[src/rtl/frame_pkg.sv]
`default_nettype none
// ============================================================================
// Module   : frame_pkg
// Brief    : Shared display-path types and defaults (state enum, pixel width,
//            blank value, buffer-index legality helper).
// Revision : 1.0 - initial release
// ============================================================================
package frame_pkg;

  typedef enum logic [1:0] {
    WAIT  = 2'd0,
    SHOW  = 2'd1,
    BLANK = 2'd2
  } frame_state_e;

  localparam int                  C_DATA_W    = 8;
  localparam logic [C_DATA_W-1:0] C_BLANK_VAL = '0;

  function automatic logic idx_legal(input int unsigned idx, input int unsigned num_buf);
    return idx < num_buf;
  endfunction

endpackage
`default_nettype wire

[src/rtl/swap_latch.sv]
`default_nettype none
// ============================================================================
// Module   : swap_latch
// Brief    : Pending-swap register with acknowledge/error pulses. Optional
//            overwrite counter when FRAME_BUF_SEL_STATS_EN is defined.
// Revision : 1.0 - initial release
// ============================================================================
module swap_latch
  import frame_pkg::*;
#(
  parameter int NUM_BUF = 2,
  parameter int IDX_W   = $clog2(NUM_BUF)
) (
  input  logic             clk,
  input  logic             rst,
  input  logic             i_swap_req,
  input  logic [IDX_W-1:0] i_swap_idx,
  input  logic             i_frame_start,
  output logic             o_pending,
  output logic [IDX_W-1:0] o_pend_idx,
  output logic             o_apply,
  output logic             o_ack,
  output logic             o_err
`ifdef FRAME_BUF_SEL_STATS_EN
  ,
  output logic [7:0]       o_drop_count
`endif
);

  logic             w_take;
  logic             r_pending;
  logic [IDX_W-1:0] r_pend_idx;
  logic             r_ack;
  logic             r_err;

  assign w_take  = i_swap_req && idx_legal(32'(i_swap_idx), NUM_BUF);
  assign o_apply = i_frame_start && r_pending;

  // A request arriving with FrameStart is kept for the next frame, so it
  // wins over the clear caused by applying the previous one.
  always_ff @(posedge clk) begin
    if (rst) begin
      r_pending  <= 1'b0;
      r_pend_idx <= '0;
      r_ack      <= 1'b0;
      r_err      <= 1'b0;
    end else begin
      r_ack <= o_apply;
      r_err <= i_swap_req && !w_take;
      if (w_take) begin
        r_pending  <= 1'b1;
        r_pend_idx <= i_swap_idx;
      end else if (o_apply) begin
        r_pending <= 1'b0;
      end
    end
  end

`ifdef FRAME_BUF_SEL_STATS_EN
  logic [7:0] r_drop_count;

  // Only a true overwrite counts; a request alongside an applying FrameStart
  // replaces nothing that would still have been shown.
  always_ff @(posedge clk) begin
    if (rst) begin
      r_drop_count <= 8'd0;
    end else if (w_take && r_pending && !i_frame_start && (r_drop_count != 8'hFF)) begin
      r_drop_count <= r_drop_count + 8'd1;
    end
  end

  assign o_drop_count = r_drop_count;
`endif

  assign o_pending  = r_pending;
  assign o_pend_idx = r_pend_idx;
  assign o_ack      = r_ack;
  assign o_err      = r_err;

endmodule
`default_nettype wire

[src/rtl/frame_buf_sel.sv]
`default_nettype none
// ============================================================================
// Module   : frame_buf_sel
// Brief    : Registered frame-buffer selector; buffer swaps and blanking only
//            change at frame boundaries. FRAME_BUF_SEL_STATS_EN adds counters.
// Revision : 1.0 - initial release
// ============================================================================
module frame_buf_sel
  import frame_pkg::*;
#(
  parameter int                DATA_W    = C_DATA_W,
  parameter int                NUM_BUF   = 2,
  parameter int                IDX_W     = $clog2(NUM_BUF),
  parameter logic [DATA_W-1:0] BLANK_VAL = DATA_W'(C_BLANK_VAL)
) (
  input  logic                      Clk,
  input  logic                      Reset,
  input  logic [NUM_BUF*DATA_W-1:0] BufData,
  input  logic                      FrameStart,
  input  logic                      PixValid,
  input  logic                      SwapReq,
  input  logic [IDX_W-1:0]          SwapIdx,
  input  logic                      BlankReq,
  output logic [DATA_W-1:0]         FrameIn,
  output logic                      FrameValid,
  output logic [IDX_W-1:0]          ActiveIdx,
  output logic                      SwapPending,
  output logic                      SwapAck,
  output logic                      SwapErr
`ifdef FRAME_BUF_SEL_STATS_EN
  ,
  output logic [15:0]               FrameCount,
  output logic [7:0]                DropCount
`endif
);

  frame_state_e      r_state;
  frame_state_e      w_next_state;
  logic [IDX_W-1:0]  r_active_idx;
  logic [IDX_W-1:0]  w_next_idx;
  logic [IDX_W-1:0]  w_pend_idx;
  logic              w_pending;
  logic              w_apply;
  logic [DATA_W-1:0] w_buf [NUM_BUF];
  logic [DATA_W-1:0] w_pix;
  logic [DATA_W-1:0] r_frame_in;
  logic              r_frame_valid;

  genvar gi;
  generate
    for (gi = 0; gi < NUM_BUF; gi++) begin : g_unpack
      assign w_buf[gi] = BufData[gi*DATA_W +: DATA_W];
    end
  endgenerate

  swap_latch #(
    .NUM_BUF (NUM_BUF),
    .IDX_W   (IDX_W)
  ) u_swap_latch (
    .clk           (Clk),
    .rst           (Reset),
    .i_swap_req    (SwapReq),
    .i_swap_idx    (SwapIdx),
    .i_frame_start (FrameStart),
    .o_pending     (w_pending),
    .o_pend_idx    (w_pend_idx),
    .o_apply       (w_apply),
    .o_ack         (SwapAck),
    .o_err         (SwapErr)
`ifdef FRAME_BUF_SEL_STATS_EN
    ,
    .o_drop_count  (DropCount)
`endif
  );

  always_ff @(posedge Clk) begin
    if (Reset) begin
      r_state <= WAIT;
    end else begin
      r_state <= w_next_state;
    end
  end

  // The pixel sampled with FrameStart already belongs to the new frame, so
  // it is selected using the post-boundary state and buffer index.
  always_comb begin
    w_next_state = r_state;
    w_next_idx   = w_apply ? w_pend_idx : r_active_idx;
    w_pix        = BLANK_VAL;
    if (FrameStart) begin
      w_next_state = BlankReq ? BLANK : SHOW;
    end
    if ((w_next_state == SHOW) && PixValid) begin
      w_pix = w_buf[w_next_idx];
    end
  end

  always_ff @(posedge Clk) begin
    if (Reset) begin
      r_active_idx  <= '0;
      r_frame_in    <= BLANK_VAL;
      r_frame_valid <= 1'b0;
    end else begin
      r_active_idx  <= w_next_idx;
      r_frame_in    <= w_pix;
      r_frame_valid <= PixValid;
    end
  end

`ifdef FRAME_BUF_SEL_STATS_EN
  logic [15:0] r_frame_count;

  always_ff @(posedge Clk) begin
    if (Reset) begin
      r_frame_count <= 16'd0;
    end else if (FrameStart) begin
      r_frame_count <= r_frame_count + 16'd1;
    end
  end

  assign FrameCount = r_frame_count;
`endif

  assign FrameIn     = r_frame_in;
  assign FrameValid  = r_frame_valid;
  assign ActiveIdx   = r_active_idx;
  assign SwapPending = w_pending;

endmodule
`default_nettype wire
[config.mk]
export PLATFORM = ihp-sg13g2
export DESIGN_NAME = frame_buf_sel
export DESIGN_NICKNAME = d
export VERILOG_FILES = /design/src/rtl/frame_pkg.sv /design/src/rtl/swap_latch.sv /design/src/rtl/frame_buf_sel.sv
export SDC_FILE = /design/constraint.sdc
export NUM_CORES = 1
export LEC_CHECK = 0
export ABC_CLOCK_PERIOD_IN_PS = 1450
export BUFFER_PORTS_ARGS = -buffer_cell sg13g2_buf_2
export CAP_MARGIN = 20
export CELL_PAD_IN_SITES_DETAIL_PLACEMENT = 0
export CELL_PAD_IN_SITES_GLOBAL_PLACEMENT = 1
export CORE_MARGIN = 20
export CORE_UTILIZATION = 40
export DETAILED_ROUTE_END_ITERATION = 8
export PLACE_DENSITY_LB_ADDON = 0.1
export SYNTH_ARGS = -nofsm -noshare
export SYNTH_HDL_FRONTEND = slang
export SYNTH_SLANG_ARGS = --single-unit
export TNS_END_PERCENT = 10
[constraint.sdc]
create_clock -name Clk -period 1.45 [get_ports Clk]
set_clock_uncertainty 0.15 [all_clocks]
set_input_delay 0.145 -clock Clk [delete_from_list [all_inputs] [get_ports Clk]]
set_output_delay 0.145 -clock Clk [all_outputs]
set_load 0.02 [all_outputs]
* Word-level counts from Yosys, hierarchy flattened
Cells that the tools add are included.
** Storage, ports and cells
- Register bits :: 15
- Input port bits :: 23
- Logic and storage cells :: 23
** Operators by class
- Order comparisons :: 1
- Equality and inequality tests :: 1
- Muxes and demuxes :: 8
- Bitwise logic cells :: 2
- Reductions and logical operators :: 4
** Operators by type and width (number)
- 2-to-1 mux 8 bit :: 3
- 2-to-1 mux 2 bit :: 2
- 2-to-1 mux 1 bit :: 3
- equality test 2 x 1 -> 1 bit, second input constant :: 1
- >= comparator 2 bit, second input constant :: 1
- logical AND 1 bit :: 2
- NOT 1 -> 2 bit :: 1
- nonzero test 2 bit :: 1
- OR reduction 2 bit :: 1
- NOT 1 bit :: 1

* Depth between registers and ports, before layout
Gate-level depths: netlist (run 1).
- Depth in word-level cells :: 6
- Depth in mapped cells :: 5

* Hierarchy
Synthesis (run 1) repeated with hierarchy kept, for this count alone.
** Unflattened totals
- Cell total of the unflattened synthesis :: 75
- Area, all modules :: 1340.8 um2
** By module, submodules not included
- frame_buf_sel :: instances 1, cells each 61, area an instance 1099.5 um2, seq. area each 587.9 um2
- swap_latch :: instances 1, cells each 14, area an instance 241.3 um2, seq. area each 147.0 um2

* Worst setup path after synthesis (run 1)
Ideal clock, no wire load.
- Kind :: reg-to-reg
- Start :: reg r_active_idx (netlist: ActiveIdx)
- End :: reg r_frame_in[5] (netlist: FrameIn[5])
- Data arrival time :: 0.660 ns
- Required time :: 1.162 ns
- Path slack :: 0.502 ns
- Cell stages (with the launch flop) :: 6
- Period minus slack after synthesis :: 0.948 ns
- Cell sequence :: dfrbpq_1 -> buf_8 -> buf_8 -> and2_1 -> o21ai_1 -> a221oi_1
** On the way
- Longest elaborated chain between the ends :: 5
** RTL lines
- from (decl) :: line frame_buf_sel.sv:39 : logic [IDX_W-1:0] r_active_idx;
- from (signal assigned) :: line frame_buf_sel.sv:104 : r_active_idx <= w_next_idx;
- 2-to-1 mux 1 bit :: line frame_buf_sel.sv:88 : w_next_idx = w_apply ? w_pend_idx : r_active_idx;
- NOT 1 -> 2 bit (not written as such) :: line frame_buf_sel.sv:94 : w_pix = w_buf[w_next_idx];
- 2-to-1 mux 8 bit (not written as such) (3 in a row) :: line frame_buf_sel.sv:94
- to (signal assigned) :: line frame_buf_sel.sv:105 : r_frame_in <= w_pix;
- to (decl) :: line frame_buf_sel.sv:46 : logic [DATA_W-1:0] r_frame_in;
Every way passes these cells. The select of a mux whose other input is x is not followed.
A chain may end at the register's enable or synchronous reset.

* Worst setup path in the final report (run 1)
- Start :: in BlankReq
- End :: reg r_frame_in[1] (netlist: FrameIn[1])
** On the way
- Longest elaborated chain between the ends :: 6
** RTL lines
- from (decl) :: line frame_buf_sel.sv:23 : input logic BlankReq,
- 2-to-1 mux 2 bit :: line frame_buf_sel.sv:91 : w_next_state = BlankReq ? BLANK : SHOW;
- 2-to-1 mux 2 bit :: line frame_buf_sel.sv:90 : if (FrameStart) begin
- equality test 2 x 1 -> 1 bit :: line frame_buf_sel.sv:93 : if ((w_next_state == SHOW) && PixValid) begin
- logical AND 1 bit :: line frame_buf_sel.sv:93
- NOT 1 bit (no line)
- OR reduction 2 bit (no line)
Every way passes these cells.

==> flow_metrics.env, run 1 <==
export IMPL_run_status="finished, final reports clean"
export IMPL_clk_pin_slew_ps=50
export IMPL_final_cell_area_um2=2050
export IMPL_hp_class="input port to flop"
export IMPL_place_congestion=0.509
export IMPL_drtIter0Drc=57
export IMPL_postRouteWirelength_um=3450
export IMPL_critPathArrivalTime_ps=1080
export IMPL_period_needed_ps=1190
export IMPL_postCtsSetupRepairBufs=0
export IMPL_antenna_found_initial=0
export IMPL_ios=36
export IMPL_cap_violations=0
export IMPL_synth_seq_area_share_pct=46.3
export IMPL_crit_start="BlankReq"
export IMPL_routed_wl_metal3_um=1510
export IMPL_io_buffers=34
export IMPL_ys_flop_type="dfrbpq_1"
export IMPL_cts_tree="built"
export IMPL_routed_top_layer="Metal4"
export IMPL_r2r_start="u_swap_latch.o_pending"
export IMPL_antenna_left=0
export IMPL_rsz0062_at_grt="no"
export IMPL_worst_pin_slew_ps=196
export IMPL_wl_metal2_um=1890
export IMPL_yosys_register_bits=15
export IMPL_dr_wl_metal4_um=41
export IMPL_clk_path_buf_depth=2
export IMPL_yosysWarningCount=1
export IMPL_swShare_pct=17.5
export IMPL_cts_sinks=15
export IMPL_nWellTaps=0
export IMPL_syn_area_um2=1590
export IMPL_p_int_w=0.000692
export IMPL_grt_usage_pct=4.70
export IMPL_start_util_pct=44.8
export IMPL_p_sw_w=0.000147
export IMPL_fin_crit_sh_pct=82.1
export IMPL_syn_avg_cell_area_um2=15.7
export IMPL_dieWidth_um=103
export IMPL_fin_tns_setup_ps=0
export IMPL_max_freq_mhz=840
export IMPL_slew_viol_final=0
export IMPL_cp_start_kind="input port"
export IMPL_netlist_instances=101
export IMPL_core_area_um2=3540
export IMPL_end_kind="flop"
export IMPL_hold_viol_final=0
export IMPL_grt_start_max_net_pins=9
export IMPL_final_core_util_pct=58.1
export IMPL_root_buffer="buf_2"
export IMPL_die_area_um2=10600
export IMPL_die_h_um=103
export IMPL_combPwrFrac_pct=12.0
export IMPL_p_leak_nw=100
export IMPL_vias_per_cell=5.13
export IMPL_hp_start="FrameStart"
export IMPL_grt_pass1_wl_um=5290
export IMPL_drive_above_1_share_pct=24.4
export IMPL_power_frac_clock_pct=19.3
export IMPL_drv_fanout=0
export IMPL_areaGrowthSynthToFinish_pct=29.5
export IMPL_drc=0
export IMPL_yosysUniqueCellTypes=17
export IMPL_peakVddDrop_v=0.00255
export IMPL_grt_overflow=0
export IMPL_critPathRequiredTime_ps=1340
export IMPL_seqPwrFrac_pct=68.8
export IMPL_num_nets_final=184
export IMPL_setup_viol=0
export IMPL_vias=821
export IMPL_grt_pass1_vias=853
export IMPL_clk_latency_ps=190
export IMPL_core_rowCount=15
export IMPL_place_area_um2=1940
export IMPL_worst_hold_slack_ps=14.4
export IMPL_worstPathMaxFanout=5
export IMPL_critPathKind="input port to flop"
export IMPL_firstDrtPassIters=4
export IMPL_wl_per_cell_um=21.5
export IMPL_relSlewSlack_pct=92.2
export IMPL_antenna_cells=0
export IMPL_htree_levels=2
export IMPL_p_per_area_nw_per_um2=409
export IMPL_hpwl_um=2810
export IMPL_numCtsBuffers=5
export IMPL_fillers=210
-- layer usage --
| metal | global-route usage (%) | up-vias |
|---|---|---|
| Metal1 | - | 456 |
| Metal5 | 0 | - |
| Metal3 | 7.35 | 11 |
| Metal2 | 12.0 | 354 |
| Metal4 | 0 | 0 |
-- power by group through the flow --
| stage | logic (W) | registers [W] | clock network (W) |
|---|---|---|---|
| after floorplan | 0.0000528 | 0.000589 | 0 |
| after global placement | 0.0000918 | 0.000584 | 0 |
| after detailed placement | 0.0000931 | 0.000585 | 0 |
| after CTS | 0.0000997 | 0.000577 | 0.000167 |
| after global routing | 0.000111 | 0.000577 | 0.000185 |
| final | 0.000100 | 0.000577 | 0.000162 |
-- cell type report --
| class | instances | area, µm² | share of cell area [%] |
|---|---|---|---|
| multi-input cells | 75 | 709 | 34.5 |
| inverters | 2 | 10.9 | 0.530 |
| flip-flops and latches | 15 | 735 | 35.8 |
| tie cells | 16 | 116 | 5.65 |
| clock inverters | 1 | 5.44 | 0.265 |
| repair buffers | 46 | 432 | 21.0 |
| clock buffers | 5 | 45.4 | 2.21 |
-- cells in the mapped netlist, types with 2 or more instances --
library cell	n	share of area (%)
buf_4	2	1.8
dfrbpq_1	15	46
nand2_1	6	2.7
nand2b_1	4	2.3
inv_1	2	0.69
o21ai_1	16	9.2
nor2_1	2	0.92
and2_1	17	9.7
buf_8	3	4.5
a21oi_1	5	2.9
a221oi_1	8	7.3
nor2b_1	16	9.2
-- worst max-delay path, cell delays in order --
cell	delay [ps]
dlygate4sd3_1	360
buf_2	80
nand2b_1	170
buf_1	160
a221oi_1	160
-- cells by family after synthesis --
group,share of synthesized area (%)
AOI/OAI and AO/OA,19.3
DFF,46.3
other,0.915
and+or+nand+nor,25.4
buffers and inverters,8.01
-- metrics by stage --
stage               setup slack (ps)  cells  total power [W]
floorplan                        502    115         0.000641
finish                           260    160         0.000839
global placement                 419    150         0.000676
CTS                              255    160         0.000843
global route                     223    160         0.000873
detailed placement               390    150         0.000678
-- registers in the layout, indices dropped and copies added, names as in the netlist --
register / flops
u_swap_latch.o_ack: 1
FrameValid: 1
u_swap_latch.o_pending: 1
u_swap_latch.o_pend_idx: 1
r_state: 2
FrameIn: 8
ActiveIdx: 1
-- repair_timing --
item	in CTS	in global routing
gates resized for setup	0	0
endpoints found under the setup margin	0	0
hold endpoints to repair	6	0
hold buffers	4	0
-- worst paths after layout --
kind / end / slack [ps] / cells past startpoint
worst max-delay path: FrameIn[1] / 260 / 5
worst min-delay path: r_state[1] / 10 / 3
worst min register to register: r_state[1] / 150 / 2
worst max register to register: FrameIn[4] / 410 / 4
-- cells in the final DEF, fill, tap and decap left out, types with 5 or more instances in the layout --
cell	instances
dfrbpq_1	15
a21oi_1	5
buf_2	39
buf_1	8
tiehi	15
nor2b_1	16
o21ai_1	16
and2_1	17
nand2_1	6
a221oi_1	8
Power figures use the tool's default switching activity.
==> run 2, diff against run 1 <==
ABC_CLOCK_PERIOD_IN_PS = 1200   (was 1450)
CORE_UTILIZATION = 38   (was 40)
clock period = 1.2 ns   (was 1.45 ns; I/O delays follow)
==> run 2 against run 1 <==
Compared with the run above:
- die area grew 3.2%
- via count shrank 4.4%
- non-clock buffer count grew 2
- critical path depth is the same
- combinational power grew 24%
- total power grew 21%
- global-route usage shrank 0.092 points
- utilization shrank 4.2 points
- worst hold slack gained 71 ps
- largest cell class unchanged
==> flow_metrics.env, run 2 (synthesized netlist as in run 1, its figures left out) <==
export IMPL_final_common_cell="buf_2"
export IMPL_vias=785
export IMPL_numCtsBuffers=5
export IMPL_antenna_found_initial=0
export IMPL_clk_path_buf_depth=2
export IMPL_die_area_um2=10900
export IMPL_final_cell_mix="buf_2, and2_1, nor2b_1, o21ai_1"
export IMPL_dr_wl_metal4_um=28
export IMPL_p_per_area_nw_per_um2=486
export IMPL_p_leak_nw=121
export IMPL_grt_overflow=0
export IMPL_antenna_left=0
export IMPL_path_cells="dlygate4sd3_1, buf_2, nand2b_1, or2_2, a221oi_1"
export IMPL_run_status="finished, final reports clean"
export IMPL_combPwrFrac_pct=12.1
export IMPL_drc=0
export IMPL_relSlewSlack_pct=93.5
export IMPL_p_int_w=0.000841
export IMPL_hpwl_um=2620
export IMPL_core_area_um2=3890
export IMPL_hold_end="FrameIn[1]"
export IMPL_worst_pin_slew_ps=163
export IMPL_worst_hold_slack_ps=85.0
export IMPL_setup_viol=0
export IMPL_r2r_end="u_swap_latch.o_pend_idx"
export IMPL_worstRegToRegCells=3
export IMPL_cp_start_kind="input port"
export IMPL_critPathRequiredTime_ps=1090
export IMPL_hold_viol_final=0
export IMPL_drtIter0Drc=35
export IMPL_wl_per_cell_um=20.3
export IMPL_cap_violations=0
export IMPL_worstPathMaxFanout=8
export IMPL_antenna_cells=0
export IMPL_ios=36
export IMPL_areaGrowthSynthToFinish_pct=32.2
export IMPL_end_kind="flop"
export IMPL_root_buffer="buf_2"
export IMPL_slew_viol_final=0
export IMPL_fin_tns_setup_ps=0
export IMPL_fillers=243
export IMPL_peakVddDrop_v=0.00331
export IMPL_htree_levels=2
export IMPL_postRouteWirelength_um=3280
export IMPL_vias_per_cell=4.85
export IMPL_grt_pass1_wl_um=5180
export IMPL_routed_wl_metal3_um=1370
export IMPL_p_sw_w=0.000178
export IMPL_power_frac_clock_pct=19.3
export IMPL_period_needed_ps=1160
export IMPL_die_h_um=105
export IMPL_place_congestion=0.494
export IMPL_drive_above_1_share_pct=27.2
export IMPL_clk_latency_ps=190
export IMPL_cts_sinks=15
export IMPL_wl_metal2_um=1880
export IMPL_io_buffers=34
export IMPL_hold_depth=4
export IMPL_hp_class="input port to flop"
export IMPL_firstDrtPassIters=4
export IMPL_max_freq_mhz=859
export IMPL_r2r_slack_ps=140
export IMPL_rsz0062_at_grt="no"
export IMPL_core_rowCount=16
export IMPL_postCtsSetupRepairBufs=0
export IMPL_dieWidth_um=105
export IMPL_start_util_pct=40.8
export IMPL_r2r_start="u_swap_latch.o_pend_idx"
export IMPL_drv_fanout=0
export IMPL_grt_start_max_net_pins=9
export IMPL_largest_reg_flops=8
export IMPL_cts_tree="built"
export IMPL_grt_pass1_vias=822
export IMPL_grt_usage_pct=4.61
export IMPL_num_nets_final=186
export IMPL_swShare_pct=17.5
export IMPL_hp_start="BufData[1]"
export IMPL_seqPwrFrac_pct=68.5
export IMPL_critPathArrivalTime_ps=1060
export IMPL_nWellTaps=0
export IMPL_critPathSlowestCell="dlygate4sd3_1"
export IMPL_slowest_delay_ps=360
export IMPL_clk_pin_slew_ps=50
export IMPL_critPathKind="input port to flop"
export IMPL_fin_crit_sh_pct=97.0
## run 2: cell types whose count changed in the layout (fill, tap and decap cells not counted)
cell,previous run,this run
buf_2,39,42
buf_1,8,5
and2_1,17,16
or2_1,1,0
or2_2,0,1
and2_2,0,1
dlygate4sd3_1,4,6
## run 2: layout make-up
class,instances,area [µm²],area share (%)
clock buffer,5,45.4,2.16
sequential,15,735,35.1
tie,16,116,5.54
multi-input combinational,75,713,34.0
clock inverter,1,5.44,0.260
timing repair buffer,48,470,22.4
inverter,2,10.9,0.519
## run 2: per-stage QoR
step / cell area (µm²) / cells / total power (W) / util [%] / worst slack (ps)
2_1_floorplan: 1690 / 115 / 0.000775 / - / 252
3_3_place_gp: 1940 / 150 / 0.000818 / 50.0 / 207
3_5_place_dp: 1940 / 150 / 0.000819 / 50.0 / 180
4_1_cts: 2090 / 162 / 0.00103 / 53.8 / 17.7
5_1_grt: 2100 / 162 / 0.00106 / 53.9 / 7.00
6_report: 2100 / 162 / 0.00102 / 53.9 / 36.3
## run 2: critical path: cells and delay by family
kind | cells | cell delay (ps)
AO/OA/AOI/OAI | 1 | 170
buffers and inverters | 2 | 460
AND/OR/NAND/NOR | 2 | 310
## run 2: routing by layer
layer	vias up	global-route usage (%)	part of all wire (%)
Metal5	-	0	0
Metal4	0	0	0.85
Metal3	7	6.93	42
Metal2	319	12.2	57
Metal1	459	-	-
## run 2: power by group through the flow
stage | registers (W) | logic, W | clock network, W
detailed placement | 0.000707 | 0.000112 | 0
floorplan | 0.000711 | 0.0000638 | 0
global placement | 0.000707 | 0.000111 | 0
global route | 0.000698 | 0.000138 | 0.000229
finish | 0.000698 | 0.000124 | 0.000197
CTS | 0.000697 | 0.000124 | 0.000208
## run 2: how the worst max path moves through the flow
stage / start / endpoint / slack [ps] / cells after the start
after floorplan: ActiveIdx / FrameIn[5] / 250 / 5
after global placement: FrameStart / FrameIn[5] / 210 / 5
after CTS: FrameStart / FrameIn[3] / 20 / 5
after global routing: FrameStart / FrameIn[3] / 7 / 5
after detailed placement: u_swap_latch.o_pend_idx / FrameIn[1] / 180 / 4
final: FrameStart / FrameIn[3] / 40 / 5
## run 2: what timing repair did
action | 4_1_cts | 5_1_grt
gates resized for setup | 0 | 2
hold endpoints to repair | 7 | 0
hold buffers | 6 | 0
setup endpoints to repair | 0 | 4
